$ cat src/rtl/snake_pkg.sv
// rtl/snake_pkg.sv - direction codes and helpers shared by the snake input conditioner
package snake_pkg;

    typedef enum logic [1:0] {
        DIR_LEFT  = 2'b00,
        DIR_DOWN  = 2'b01,
        DIR_UP    = 2'b10,
        DIR_RIGHT = 2'b11
    } dir_t;

    // 180-degree reversal: the codes are laid out so that opposites differ in both bits
    function automatic dir_t opposite(input dir_t d);
        return dir_t'(d ^ 2'b11);
    endfunction

    // One-hot vector in the same bit map as the raw buttons
    function automatic logic [3:0] onehot(input dir_t d);
        logic [3:0] r;
        r = 4'b0001 << d;
        return r;
    endfunction

endpackage

$ cat src/rtl/btn_debounce.sv
// rtl/btn_debounce.sv - two-flop synchroniser, debounce counter and press-edge detector for one button
module btn_debounce #(
    parameter int unsigned DEBOUNCE_CYCLES = 250000,
    parameter int unsigned CNT_W           = 18
) (
    input  logic clk,
    input  logic clear_n,
    input  logic btn_i,
    output logic press_o
);

    localparam logic [CNT_W-1:0] CNT_LAST = CNT_W'(DEBOUNCE_CYCLES - 1);

    logic             sync0_q, sync1_q;
    logic             stable_q, stable_d;
    logic             press_q, press_d;
    logic [CNT_W-1:0] cnt_q, cnt_d;

    // Accept a new level only after it has differed from the stable state for DEBOUNCE_CYCLES cycles
    always_comb begin
        stable_d = stable_q;
        cnt_d    = '0;
        if (sync1_q != stable_q) begin
            if (cnt_q == CNT_LAST) begin
                stable_d = ~stable_q;
            end else begin
                cnt_d = cnt_q + CNT_W'(1);
            end
        end
        press_d = stable_d & ~stable_q;
    end

    // Synchroniser, debounce and edge registers; game restart deliberately does not touch these
    always_ff @(posedge clk or negedge clear_n) begin
        if (!clear_n) begin
            sync0_q  <= 1'b0;
            sync1_q  <= 1'b0;
            stable_q <= 1'b0;
            cnt_q    <= '0;
            press_q  <= 1'b0;
        end else begin
            sync0_q  <= btn_i;
            sync1_q  <= sync0_q;
            stable_q <= stable_d;
            cnt_q    <= cnt_d;
            press_q  <= press_d;
        end
    end

    assign press_o = press_q;

endmodule

$ cat src/rtl/snake_dir_input.sv
// rtl/snake_dir_input.sv - button-to-heading conditioner with 2-deep turn queue; option macro SNAKE_REVERSE_FILTER_EN
module snake_dir_input
    import snake_pkg::*;
#(
    parameter int unsigned DEBOUNCE_CYCLES = 250000,
    parameter int unsigned CNT_W           = 18,
    parameter int unsigned DROP_W          = 8
) (
    input  logic              clk,
    input  logic              clear_n,
    input  logic [3:0]        btn,
    input  logic              move_tick,
    input  logic              game_clear,
    output logic [1:0]        heading,
    output logic [3:0]        direction,
    output logic [1:0]        pending,
    output logic [DROP_W-1:0] drop_cnt
);

    logic [3:0]        press;
    dir_t              heading_q, heading_d;
    dir_t              q0_q, q0_d, q1_q, q1_d;
    logic [1:0]        pend_q, pend_d;
    logic [3:0]        dir_q, dir_d;
    logic [DROP_W-1:0] drop_q, drop_d;
    dir_t              press_dir, ref_dir;
    logic              press_vld, turn_ok, take, pop, push, drop;

    for (genvar i = 0; i < 4; i++) begin : g_btn
        btn_debounce #(
            .DEBOUNCE_CYCLES(DEBOUNCE_CYCLES),
            .CNT_W          (CNT_W)
        ) u_deb (
            .clk    (clk),
            .clear_n(clear_n),
            .btn_i  (btn[i]),
            .press_o(press[i])
        );
    end

    // Pick a single press per cycle: right > left > down > up
    always_comb begin
        press_vld = 1'b1;
        press_dir = DIR_RIGHT;
        if (press[3])      press_dir = DIR_RIGHT;
        else if (press[0]) press_dir = DIR_LEFT;
        else if (press[1]) press_dir = DIR_DOWN;
        else if (press[2]) press_dir = DIR_UP;
        else               press_vld = 1'b0;
    end

    // Turns are judged against the last queued turn, or the heading when nothing is queued
    assign ref_dir = (pend_q == 2'd0) ? heading_q :
                     (pend_q == 2'd1) ? q0_q : q1_q;

`ifdef SNAKE_REVERSE_FILTER_EN
    assign turn_ok = (press_dir != ref_dir) && (press_dir != opposite(ref_dir));
`else
    assign turn_ok = (press_dir != ref_dir);
`endif

    assign take = press_vld & turn_ok;
    assign pop  = move_tick & (pend_q != 2'd0);
    assign push = take & ((pend_q != 2'd2) | pop);
    assign drop = take & ~push;

    // Queue, heading and drop counter update; game restart overrides everything else
    always_comb begin
        heading_d = heading_q;
        q0_d      = q0_q;
        q1_d      = q1_q;
        pend_d    = pend_q;
        drop_d    = drop_q;
        if (game_clear) begin
            heading_d = DIR_RIGHT;
            pend_d    = 2'd0;
            drop_d    = '0;
        end else begin
            if (pop) heading_d = q0_q;
            case ({push, pop})
                2'b10: begin
                    if (pend_q == 2'd0) q0_d = press_dir;
                    else                q1_d = press_dir;
                    pend_d = pend_q + 2'd1;
                end
                2'b01: begin
                    q0_d   = q1_q;
                    pend_d = pend_q - 2'd1;
                end
                2'b11: begin
                    if (pend_q == 2'd1) begin
                        q0_d = press_dir;
                    end else begin
                        q0_d = q1_q;
                        q1_d = press_dir;
                    end
                end
                default: ;
            endcase
            if (drop && (drop_q != {DROP_W{1'b1}})) drop_d = drop_q + DROP_W'(1);
        end
        dir_d = onehot(heading_d);
    end

    // State registers; the one-hot vector is registered alongside the heading so both move together
    always_ff @(posedge clk or negedge clear_n) begin
        if (!clear_n) begin
            heading_q <= DIR_RIGHT;
            dir_q     <= 4'b1000;
            q0_q      <= DIR_LEFT;
            q1_q      <= DIR_LEFT;
            pend_q    <= 2'd0;
            drop_q    <= '0;
        end else begin
            heading_q <= heading_d;
            dir_q     <= dir_d;
            q0_q      <= q0_d;
            q1_q      <= q1_d;
            pend_q    <= pend_d;
            drop_q    <= drop_d;
        end
    end

    assign heading   = heading_q;
    assign direction = dir_q;
    assign pending   = pend_q;
    assign drop_cnt  = drop_q;

endmodule

$ cat config.mk
export PLATFORM = ihp-sg13g2
export DESIGN_NAME = snake_dir_input
export DESIGN_NICKNAME = d
export VERILOG_FILES = /design/src/rtl/snake_pkg.sv /design/src/rtl/btn_debounce.sv /design/src/rtl/snake_dir_input.sv
export SDC_FILE = /design/constraint.sdc
export NUM_CORES = 1
export LEC_CHECK = 0
export ABC_AREA = 1
export BUFFER_PORTS_ARGS = -buffer_cell sg13g2_buf_2
export CAP_MARGIN = 20
export CORE_ASPECT_RATIO = 1.5
export CORE_UTILIZATION = 35
export CTS_BUF_LIST = sg13g2_buf_4
export DETAILED_ROUTE_END_ITERATION = 6
export PLACE_DENSITY_LB_ADDON = 0.08
export SKIP_LAST_GASP = 1
export SLEW_MARGIN = 20
export SYNTH_ARGS = -nofsm -noshare
export SYNTH_HDL_FRONTEND = slang
export SYNTH_SLANG_ARGS = --single-unit
$ cat constraint.sdc
create_clock -name clk -period 2.9 [get_ports clk]
set_input_delay 0.29 -clock clk [delete_from_list [all_inputs] [get_ports clk]]
set_output_delay 0.29 -clock clk [all_outputs]
set_load 0.01 [all_outputs]
$ cat ihp-sg13g2_excerpts/config.mk
# Some lines of ihp-sg13g2/config.mk
# The design's config.mk overrides what is set with ?=.
export DONT_USE_CELLS += \
sg13g2_lgcp_1 \
sg13g2_sighold \
sg13g2_slgcp_1 \
sg13g2_dfrbp_2
export IO_PLACER_V ?= Metal2
export IO_PLACER_H ?= Metal3
export MIN_ROUTING_LAYER    ?= Metal2
export MAX_ROUTING_LAYER    ?= Metal5
$ cat ihp-sg13g2_excerpts/tech.lef
# Some lines of ihp-sg13g2/lef/sg13g2_tech.lef
LAYER Metal2
  TYPE ROUTING ;
  DIRECTION VERTICAL ;
  PITCH 0.48 ;
  WIDTH 0.20 ;
END Metal2
LAYER Metal3
  TYPE ROUTING ;
  DIRECTION HORIZONTAL ;
  PITCH 0.42 ;
  WIDTH 0.20 ;
END Metal3
LAYER Metal4
  TYPE ROUTING ;
  DIRECTION VERTICAL ;
  PITCH 0.48 ;
  WIDTH 0.20 ;
END Metal4
LAYER Metal5
  TYPE ROUTING ;
  DIRECTION HORIZONTAL ;
  PITCH 0.42 ;
  WIDTH 0.20 ;
END Metal5
# Some lines of ihp-sg13g2/lef/sg13g2_stdcell.lef
SITE CoreSite
  CLASS CORE ;
  SIZE 0.48 BY 3.78 ;
END CoreSite
$ cat ihp-sg13g2_excerpts/setRC.tcl
# Some lines of ihp-sg13g2/setRC.tcl
# Resistance in kohm and capacitance in pF, per um of wire. Final timing uses extracted values instead.
set_layer_rc -layer Metal2 -resistance 2.53519E-03 -capacitance 1.69121E-04
set_layer_rc -layer Metal3 -resistance 1.54329E-03 -capacitance 1.82832E-04
set_layer_rc -layer Metal4 -resistance 6.31424E-04 -capacitance 1.66454E-04
set_layer_rc -layer Metal5 -resistance 6.84051E-04 -capacitance 8.57431E-05
set_wire_rc -signal -resistance 2.07259E-03 -capacitance 1.73072E-04
set_wire_rc -clock -resistance 2.48603E-03 -capacitance 1.44812E-04
$ cat ihp-sg13g2_excerpts/cells.lib
/* Excerpt of the cell library that the flow read, with its values unchanged. It holds, for a
   selection of cell families, the type with the most total area after synthesis of run 1. Some
   cells of the worst setup path after synthesis of run 1 are included. Delay tables are given for
   some arcs of that path, cut to the rows and columns near its slews and loads. Everything else is
   left out. */
/* ihp-sg13g2/lib/sg13g2_stdcell_typ_1p20V_25C.lib */
library (sg13g2_stdcell_typ_1p20V_25C) {
  delay_model : table_lookup;
  capacitive_load_unit (1,pf);
  leakage_power_unit : "1pW";
  time_unit : "1ns";
  voltage_unit : "1V";
  input_threshold_pct_fall : 50;
  input_threshold_pct_rise : 50;
  nom_temperature : 25;
  nom_voltage : 1.2;
  output_threshold_pct_fall : 50;
  output_threshold_pct_rise : 50;
  slew_lower_threshold_pct_fall : 20;
  slew_lower_threshold_pct_rise : 20;
  slew_upper_threshold_pct_fall : 80;
  slew_upper_threshold_pct_rise : 80;
  operating_conditions (sg13g2_stdcell_typ_1p20V_25C) {
    process : 1;
    temperature : 25;
    voltage : 1.2;
  }
  lu_table_template (TIMING_DELAY_7x7ds1) {
    variable_1 : input_net_transition;
    variable_2 : total_output_net_capacitance;
  }
  cell (sg13g2_dfrbpq_1) {
    area : 48.9888;
    cell_leakage_power : 510.516;
    pin (Q) {
      direction : "output";
      function : "IQ";
      timing () {
        related_pin : "CLK";
        timing_sense : non_unate;
        timing_type : rising_edge;
        cell_rise (TIMING_DELAY_7x7ds1) {
          index_1 ("0.0186, 0.0966, 0.174");
          index_2 ("0.001, 0.0234");
          values ( \
            "0.156312, 0.221556", \
            "0.193883, 0.259702", \
            "0.219552, 0.28525" \
          );
        }
      }
    }
    pin (CLK) {
      direction : "input";
      capacitance : 0.00276968;
      rise_capacitance : 0.00296935;
      fall_capacitance : 0.00253673;
    }
    pin (D) {
      direction : "input";
      capacitance : 0.00141962;
      rise_capacitance : 0.00140953;
      fall_capacitance : 0.00142972;
    }
    pin (RESET_B) {
      direction : "input";
      capacitance : 0.00508666;
      rise_capacitance : 0.00509659;
      fall_capacitance : 0.00507838;
    }
    ff (IQ,IQN) {
      clear : "RESET_B'";
      clocked_on : "CLK";
      next_state : "D";
    }
  }
  cell (sg13g2_inv_1) {
    area : 5.4432;
    cell_leakage_power : 63.0032;
    pin (Y) {
      direction : "output";
      function : "!(A)";
    }
    pin (A) {
      direction : "input";
      capacitance : 0.00286745;
      rise_capacitance : 0.0029192;
      fall_capacitance : 0.00281571;
    }
  }
  cell (sg13g2_nand2_1) {
    area : 7.2576;
    cell_leakage_power : 81.2456;
    pin (Y) {
      direction : "output";
      function : "!(A*B)";
    }
    pin (A) {
      direction : "input";
      capacitance : 0.00288593;
      rise_capacitance : 0.00292764;
      fall_capacitance : 0.00284422;
    }
    pin (B) {
      direction : "input";
      capacitance : 0.00297812;
      rise_capacitance : 0.00309603;
      fall_capacitance : 0.0028602;
    }
  }
  cell (sg13g2_nand3_1) {
    area : 9.072;
    pin (Y) {
      direction : "output";
      function : "!(A*B*C)";
      timing () {
        related_pin : "A";
        timing_sense : negative_unate;
        timing_type : combinational;
        cell_fall (TIMING_DELAY_7x7ds1) {
          index_1 ("0.0186, 0.0966, 0.174, 0.3294");
          index_2 ("0.001, 0.0234, 0.039");
          values ( \
            "0.0439296, 0.180243, 0.273306", \
            "0.0694206, 0.217081, 0.310674", \
            "0.0856332, 0.252329, 0.347774", \
            "0.108146, 0.311207, 0.416124" \
          );
        }
      }
    }
    pin (A) {
      direction : "input";
      capacitance : 0.00287977;
      rise_capacitance : 0.00291574;
      fall_capacitance : 0.0028438;
    }
    pin (B) {
      direction : "input";
      capacitance : 0.00300949;
      rise_capacitance : 0.00311491;
      fall_capacitance : 0.00290407;
    }
    pin (C) {
      direction : "input";
      capacitance : 0.00297917;
      rise_capacitance : 0.00310025;
      fall_capacitance : 0.00285809;
    }
  }
  cell (sg13g2_nand4_1) {
    area : 10.8864;
    pin (Y) {
      direction : "output";
      function : "!(A*B*C*D)";
      timing () {
        related_pin : "A";
        timing_sense : negative_unate;
        timing_type : combinational;
        cell_fall (TIMING_DELAY_7x7ds1) {
          index_1 ("0.0966, 0.174, 0.3294");
          index_2 ("0.001, 0.0234");
          values ( \
            "0.0832838, 0.269501", \
            "0.101703, 0.302745", \
            "0.128065, 0.362824" \
          );
        }
      }
    }
    pin (A) {
      direction : "input";
      capacitance : 0.00287103;
      rise_capacitance : 0.00290247;
      fall_capacitance : 0.00283958;
    }
    pin (B) {
      direction : "input";
      capacitance : 0.00301034;
      rise_capacitance : 0.00310698;
      fall_capacitance : 0.00291369;
    }
    pin (C) {
      direction : "input";
      capacitance : 0.00302907;
      rise_capacitance : 0.00313842;
      fall_capacitance : 0.00291972;
    }
    pin (D) {
      direction : "input";
      capacitance : 0.00299934;
      rise_capacitance : 0.00312127;
      fall_capacitance : 0.00287742;
    }
  }
  cell (sg13g2_nor2_1) {
    area : 7.2576;
    cell_leakage_power : 82.9235;
    pin (Y) {
      direction : "output";
      function : "!(A+B)";
    }
    pin (A) {
      direction : "input";
      capacitance : 0.00304068;
      rise_capacitance : 0.00301218;
      fall_capacitance : 0.00306918;
    }
    pin (B) {
      direction : "input";
      capacitance : 0.00291906;
      rise_capacitance : 0.00299277;
      fall_capacitance : 0.00284534;
    }
  }
  cell (sg13g2_nor2b_2) {
    area : 12.7008;
    pin (Y) {
      direction : "output";
      function : "!(A+!B_N)";
      timing () {
        related_pin : "B_N";
        timing_sense : positive_unate;
        timing_type : combinational;
        cell_rise (TIMING_DELAY_7x7ds1) {
          index_1 ("0.0186, 0.0966");
          index_2 ("0.001, 0.0468");
          values ( \
            "0.0785573, 0.213982", \
            "0.116584, 0.252127" \
          );
        }
      }
    }
    pin (A) {
      direction : "input";
      capacitance : 0.00567165;
      rise_capacitance : 0.00582798;
      fall_capacitance : 0.00551533;
    }
    pin (B_N) {
      direction : "input";
      capacitance : 0.00268047;
      rise_capacitance : 0.00272502;
      fall_capacitance : 0.00263592;
    }
  }
  cell (sg13g2_nor3_2) {
    area : 16.3296;
    pin (Y) {
      direction : "output";
      function : "!(A+B+C)";
      timing () {
        related_pin : "C";
        timing_sense : negative_unate;
        timing_type : combinational;
        cell_rise (TIMING_DELAY_7x7ds1) {
          index_1 ("0.0186, 0.0966, 0.174, 0.3294");
          index_2 ("0.001, 0.0468");
          values ( \
            "0.0462979, 0.253526", \
            "0.0695274, 0.282839", \
            "0.0837911, 0.313448", \
            "0.103388, 0.372808" \
          );
        }
      }
    }
    pin (A) {
      direction : "input";
      capacitance : 0.00575969;
      rise_capacitance : 0.00569391;
      fall_capacitance : 0.00582547;
    }
    pin (B) {
      direction : "input";
      capacitance : 0.0057518;
      rise_capacitance : 0.00575015;
      fall_capacitance : 0.00575344;
    }
    pin (C) {
      direction : "input";
      capacitance : 0.00557185;
      rise_capacitance : 0.00574315;
      fall_capacitance : 0.00540054;
    }
  }
  cell (sg13g2_o21ai_1) {
    area : 9.072;
    cell_leakage_power : 126.64;
    pin (Y) {
      direction : "output";
      function : "!((A1+A2)*B1)";
    }
    pin (A1) {
      direction : "input";
      capacitance : 0.00337155;
      rise_capacitance : 0.00346418;
      fall_capacitance : 0.00327892;
    }
    pin (A2) {
      direction : "input";
      capacitance : 0.0033406;
      rise_capacitance : 0.00352754;
      fall_capacitance : 0.00315366;
    }
    pin (B1) {
      direction : "input";
      capacitance : 0.00320963;
      rise_capacitance : 0.00329962;
      fall_capacitance : 0.00311964;
    }
  }
}
# The excerpt's cells in the synthesized netlist of run 1

Instances and area:

| cell type                     | count | area of all instances (um2) |
|---|---|---|
| dfrbpq_1                      | 108   | 5290.8 |
| nor2_1                        | 101   | 733.0 |
| inv_1                         | 82    | 446.3 |
| nand2_1                       | 61    | 442.7 |
| nand4_1                       | 15    | 163.3 |
| nor3_2                        | 10    | 163.3 |
| o21ai_1                       | 18    | 163.3 |
| nand3_1                       | 14    | 127.0 |
| nor2b_2                       | 6     | 76.2 |
| types not in the excerpt (16) | 145   | 1411.6 |
| all cells                     | 560   | 9017.5 |

# Cell delays on the worst setup path before layout of run 1

No wires, ideal clock.

Path type: reg2reg
Launch clock arrival: 0.0000 ns

Arcs:

| cell type | timing arc | edges        | input transition (ns) | fanout | load capacitance (pF) | arc delay (ns) |
|---|---|---|---|---|---|---|
| dfrbpq_1  | CLK -> Q   | rise -> rise | 0.0000                | 3      | 0.0120                | 0.1792 |
| nand2_2   | B -> Y     | rise -> fall | 0.0592                | 3      | 0.0111                | 0.0693 |
| nor3_2    | C -> Y     | fall -> rise | 0.0495                | 6      | 0.0177                | 0.1319 |
| nand4_1   | A -> Y     | rise -> fall | 0.1481                | 3      | 0.0111                | 0.1836 |
| nor3_2    | C -> Y     | fall -> rise | 0.1698                | 4      | 0.0118                | 0.1371 |
| nand4_1   | A -> Y     | rise -> fall | 0.1294                | 3      | 0.0137                | 0.2000 |
| nor3_2    | C -> Y     | fall -> rise | 0.1927                | 4      | 0.0118                | 0.1416 |
| nand3_1   | A -> Y     | rise -> fall | 0.1325                | 2      | 0.0051                | 0.1054 |
| nand2_1   | A -> Y     | fall -> rise | 0.0845                | 1      | 0.0027                | 0.0468 |
| nor2b_2   | B_N -> Y   | rise -> rise | 0.0353                | 1      | 0.0014                | 0.0879 |

Data arrival time: 1.2829 ns
Required time: 2.7808 ns
Setup slack: 1.4979 ns

==> run metrics, run 1 <==
Port Buffers=23; DP HPWL=9856 um; Synth-to-Final Area Change=6.398%; CTS resizes=0; Chip Height=231.6 um; synthesized area per cell=16.10 um^2; CP most frequent cell=inv_1; Final Total Pwr=2.799 mW; Max-slew headroom=87.35%; critical path's top delay family=simple AND/OR/NAND/NOR gates; Final ANT Viol Nets=0; synth warn=1; Util after Layout=38.12%; CTS tree=done; initial antenna violation count=0; TNS Setup=0 ns; PD cells=291.7 nW/um^2; LEAKAGE=998.0 nW; Pre-antenna DRT Iters=4; syn nets=568; HP Start=btn[1]; reg-to-reg setup timing slack=1.15 ns; Worst-path clk slew=0.05 ns; GRT Util Overall=4.922%; DR vias=3637; n_taps=0; num ports=24; Slew @ Worst Pin=0.3172 ns; worst setup path class=flop to flop; worst r2r src=drop_cnt[0]; CORE AREA=25170 um^2; path category of the worst min-delay check=input pin to flop; first-pass GRT wire length=22340 um; Max stage delay on crit path=0.27 ns; kind of end point of the critical path=flop; Layout Skew=0.008296 ns; post-synthesis sequential area ratio=58.67%; Post-Route WL=13010 um; RSZ-0062 raised after global routing=no; Starting Density=35.83%; worst path required time=3.08 ns; fraction of layout instances using a drive strength above 1=11.00%; Max Transition Viols Final=0; Fmax=0.5704 GHz; CP startpoint kind=flop; crit path DAT=1.94 ns; slowest cell on the critical path=o21ai_1; Mapped Area=9018 um^2; hold endpoint=g_btn[1].u_deb.sync0_q; commonest non-fill, non-tap cell in the layout=dfrbpq_1; # diodes=0; Min Clock Period, post-route=1.753 ns; GRT overflow=0; max-fanout violation count=1; initial drt markers=196; reg2reg path depth=15; final setup margin=1.147 ns; CTS H-tree depth=4; status=complete, but fails checks; max cap viols=0; WL per Instance=21.04 um; via density per instance=5.885; Post-CTS Repair Setup Buffers=0; Die Area=38460 um^2; peak supply drop=2.797 mV; cts hold-fix bufs=0; Worst Hold Depth=1; library cells used by synthesis=25; flop and latch count out of synthesis=108; Post-Syn Instances=560; width of the chip=166.1 um; reg-to-reg endpoint=drop_cnt[5]; crit path max fanout=6; Clk Latency, worst-skew pair=0.30 ns; failing checks=fanout limit; Placement Setup Slack=1.192 ns; Rows=51; Clock Tree Buf Depth=2; crit path buf inv count=6; final setup violation count=0; Root Driver=buf_4; pin count of the biggest net entering global routing=17; Nets=624; worst path cell trace=nand2_1, nor2_1, inv_1, nor2_1, inv_1, nor2b_1, inv_1, nor2_1, inv_1, nor2_1, inv_1, o21ai_1, inv_1, nand2_1, and3_1; CTS Buf Count=17; Period Utilization, post-route=60.45%; Final Hold Vio Count=0; hold_ws=0.07722 ns; Fillers=1620; most frequent cells in the layout=dfrbpq_1, nor2_1, inv_1, nor3_1, nand2_1; Top FF cell, synth=dfrbpq_1; GP Congestion=0.4780; number of remaining DRC errors=0; vias in the first global route=3727; clock sinks=108
==> sequential cells by signal (all words and copies together), names as in the netlist <==
name and count:
g_btn.u_deb.sync0_q 4, direction 4, drop_cnt 8, g_btn.u_deb.sync1_q 4
pending 2, q0_q 2, q1_q 2, heading 2
g_btn.u_deb.press_o 4, g_btn.u_deb.cnt_q 72, g_btn.u_deb.stable_q 4
==> where the power goes <==
group / internal (mW) / switching (mW)
combinational: 0.0698 / 0.118
sequential: 2.05 / 0.0221
clock: 0.219 / 0.315
total: 2.34 / 0.455
==> final cells by class <==
type                       instances  area (um^2)  area share, %
clock inverter                     4        21.77         0.2269
sequential                       108         5291          55.14
clock buffer                      17        246.8          2.572
inverter                          82        446.3          4.652
timing repair buffer              44        361.1          3.763
multi-input combinational        363         3228          33.64
==> logic make-up after synthesis <==
kind of cell / after synthesis / synth area share [%]
AO/OA/AOI/OAI: 29 / 2.937
XOR/XNOR: 7 / 1.127
buffers and inverters: 89 / 5.533
flip-flops: 108 / 58.67
AND/OR/NAND/NOR: 327 / 31.73
==> cell usage after synthesis (11+ instances only) <==
| master | n | area share (%) |
|---|---|---|
| dfrbpq_1 | 108 | 59 |
| nor2_1 | 101 | 8.1 |
| inv_1 | 82 | 4.9 |
| nor3_1 | 64 | 6.4 |
| nand2_1 | 61 | 4.9 |
| o21ai_1 | 18 | 1.8 |
| nand4_1 | 15 | 1.8 |
| nand3_1 | 14 | 1.4 |
| nor2b_1 | 12 | 1.2 |
| nand2b_1 | 11 | 1.1 |
| nor4_1 | 11 | 1.3 |
==> metrics by stage <==
step / std cells / area [um^2]
after floorplan: 560 / 9018
after global placement: 597 / 9326
after detailed placement: 597 / 9326
after CTS: 618 / 9595
after global routing: 618 / 9595
final: 618 / 9595
==> layer usage <==
| layer | global-route usage (%) | wire length (um) | up-vias |
|---|---|---|---|
| Metal1 | - | - | 2010 |
| Metal2 | 13.07 | 7378 | 1593 |
| Metal3 | 7.300 | 5443 | 34 |
| Metal4 | 0 | 183 | 0 |
| Metal5 | 0 | 0 | - |
==> worst max-delay path by stage <==
| stage | start | end | slack [ns] | cells past startpoint |
|---|---|---|---|---|
| floorplan | g_btn[2].u_deb.cnt_q[0] | g_btn[2].u_deb.cnt_q[17] | 1.50 | 9 |
| global placement | drop_cnt[0] | drop_cnt[5] | 1.23 | 15 |
| detailed placement | drop_cnt[0] | drop_cnt[5] | 1.19 | 15 |
| CTS | drop_cnt[0] | drop_cnt[5] | 1.16 | 15 |
| global route | drop_cnt[0] | drop_cnt[5] | 0.97 | 15 |
| finish | drop_cnt[0] | drop_cnt[5] | 1.15 | 15 |
(Power assumes the default switching activity.)
==> inputs of run 2 (changes only) <==
- ABC_AREA: 1 -> 0
- clock period: 2.9 -> 1.6 ns (I/O delays scaled with it)
==> run 2 against run 1 <==
The flow still finishes with violations (fanout limit); sequential cell count is the same; via count about the same; total power rose by 70%; count of clock-buffer cells in the layout unchanged; clock power is 81% higher; utilization is essentially flat; synthesized cell count decreased by 3.9%; largest cell class unchanged; largest power group unchanged; highest routed layer unchanged.
==> run metrics, run 2 <==
path category of the worst min-delay check=input pin to asynchronous set/reset pin; max reg flops=72; Max Transition Viols Final=0; post-synthesis xor/xnor area fraction=11.29%; CTS tree=done; max cap viols=0; wire length on Metal2=7799 um; Final ANT Viol Nets=0; # diodes=0; max-fanout violation count=1; Placement Setup Slack=0.06745 ns; top cell type by total area after synthesis=dfrbpq_1; worst path required time=1.77 ns; synthesized area per cell=17.68 um^2; Metal3 wire len=5753 um; Clk Latency, worst-skew pair=0.29 ns; Layout Skew=0.007467 ns; width of the chip=169.6 um; count leader, synth=dfrbpq_1; DR vias=3638; PD cells=465.8 nW/um^2; Die Area=40180 um^2; most frequent cells in the layout=dfrbpq_1, nor2_1, buf_1, xnor2_1, nand2_1; final setup margin=0.1140 ns; largest family of logic cells by synthesized area=simple AND/OR/NAND/NOR gates; mux cell area share after synthesis=1.335%; Mapped Area=9513 um^2; CORE AREA=26830 um^2; CTS Buf Count=17; Fmax=0.6729 GHz; syn nets=546; WL per Instance=22.46 um; Synth top cells by count=dfrbpq_1, nor2_1, nand2_1, xnor2_1, xor2_1; CTS H-tree depth=4; library cells used by synthesis=33; post-synth top area share=55.62%; kind of end point of the critical path=flop; Clock Tree Buf Depth=2; Pre-antenna DRT Iters=4; via density per instance=5.925; Post-Route WL=13790 um; pin count of the biggest net entering global routing=17; Slew @ Worst Pin=0.3167 ns; initial drt markers=198; GRT overflow=0; Nets=620; Final Hold Vio Count=0; first-pass GRT wire length=23450 um; GRT Util Overall=5.091%; status=complete, but fails checks; failing checks=fanout limit; simple-gate share of the synthesized area=23.96%; initial antenna violation count=0; crit path DAT=1.66 ns; n_taps=0; Chip Height=236.9 um; routed wl Metal4=240 um; peak supply drop=3.191 mV; flop and latch count out of synthesis=108; complex-gate fraction of the synthesized area=3.452%; final setup violation count=0; Port Buffers=23; GP Congestion=0.4542; vias in the first global route=3822; num ports=24; Max-slew headroom=87.37%; crit path max fanout=5; number of remaining DRC errors=0; Top reg by flops=g_btn.u_deb.cnt_q; Top FF cell, synth=dfrbpq_1; Starting Density=35.46%; TNS Setup=0 ns; post-synthesis sequential area ratio=55.62%; CP startpoint kind=flop; Synth-to-Final Area Change=7.649%; Worst-path clk slew=0.05 ns; LEAKAGE=1069 nW; Post-Syn Instances=538; DP HPWL=10310 um; commonest non-fill, non-tap cell in the layout=dfrbpq_1; Root Driver=buf_4; Period Utilization, post-route=92.88%; Rows=53; worst setup path class=flop to flop; Min Clock Period, post-route=1.486 ns; synth warn=1; Synth area leaders=dfrbpq_1, xnor2_1, nor2_1, xor2_1, nand2_1; RSZ-0062 raised after global routing=no; clock sinks=108; fraction of layout instances using a drive strength above 1=8.795%
-- run 2: worst max-delay path, cell delays in order (launching register included) --
cell,delay (ns)
dfrbpq_1,0.23
and4_1,0.20
nand4_1,0.09
buf_2,0.11
nor4_2,0.19
and4_1,0.27
nand3_1,0.12
xor2_1,0.12
nor2_2,0.05
-- run 2: worst paths after layout --
kind	slack [ns]	start	cells after the start	end
worst max-delay path	0.11	g_btn[3].u_deb.cnt_q[0]	8	g_btn[3].u_deb.cnt_q[16]
worst min-delay path	0.11	clear_n	1	g_btn[0].u_deb.stable_q
worst max register to register	0.11	g_btn[3].u_deb.cnt_q[0]	8	g_btn[3].u_deb.cnt_q[16]
worst min register to register	0.20	g_btn[1].u_deb.sync0_q	0	g_btn[1].u_deb.sync1_q
max in group asynchronous	0.99	clear_n	3	g_btn[3].u_deb.cnt_q[8]
min in group clk	0.20	g_btn[1].u_deb.sync0_q	0	g_btn[1].u_deb.sync1_q
-- run 2: what timing repair did --
item                                    CTS  global route
hold buffers                              5             0
endpoints found under the setup margin    0            14
hold endpoints to repair                  5             0
setup buffers                             0             6
resized for setup                         0             5
-- run 2: cell type report --
class / instances / area [um^2]
Clock inverter: 4 / 21.77
Clock buffer: 17 / 246.8
Timing Repair Buffer: 83 / 702.2
Inverter: 28 / 152.4
Sequential cell: 108 / 5294
Fill cell: 1704 / 16590
Multi-Input combinational cell: 374 / 3823
-- run 2: kinds of logic after synthesis --
logic type,Yosys count
buf+inv,56
xor+xnor,74
flops,108
mux,7
simple gates,259
compound gates,34
-- run 2: power by group --
| part | switching, mW | internal [mW] | total, mW |
|---|---|---|---|
| logic | 0.0727 | 0.0437 | 0.116 |
| clock network | 0.567 | 0.397 | 0.965 |
| registers | 0.0241 | 3.67 | 3.69 |
| total | 0.663 | 4.11 | 4.77 |
-- run 2: layer usage --
| layer | track usage, % | vias to the layer above | share of wire (%) |
|---|---|---|---|
| Metal1 | - | 2003 | - |
| Metal2 | 13.50 | 1593 | 57 |
| Metal3 | 7.525 | 42 | 42 |
| Metal4 | 0 | 0 | 1.7 |
| Metal5 | 0 | - | 0 |
-- run 2: metrics by stage --
| step | instance area [um^2] | instances | hold WS (ns) | power (mW) | utilization, % |
|---|---|---|---|---|---|
| floorplan | 9513 | 538 | 0.1836 | 3.791 | - |
| global placement | 9812 | 581 | 0.1855 | 3.853 | 36.57 |
| detailed placement | 9820 | 582 | 0.1853 | 3.856 | 36.60 |
| CTS | 10170 | 608 | 0.09310 | 4.832 | 37.90 |
| global route | 10240 | 614 | 0.06868 | 4.939 | 38.17 |
| finish | 10240 | 614 | 0.1073 | 4.770 | 38.17 |
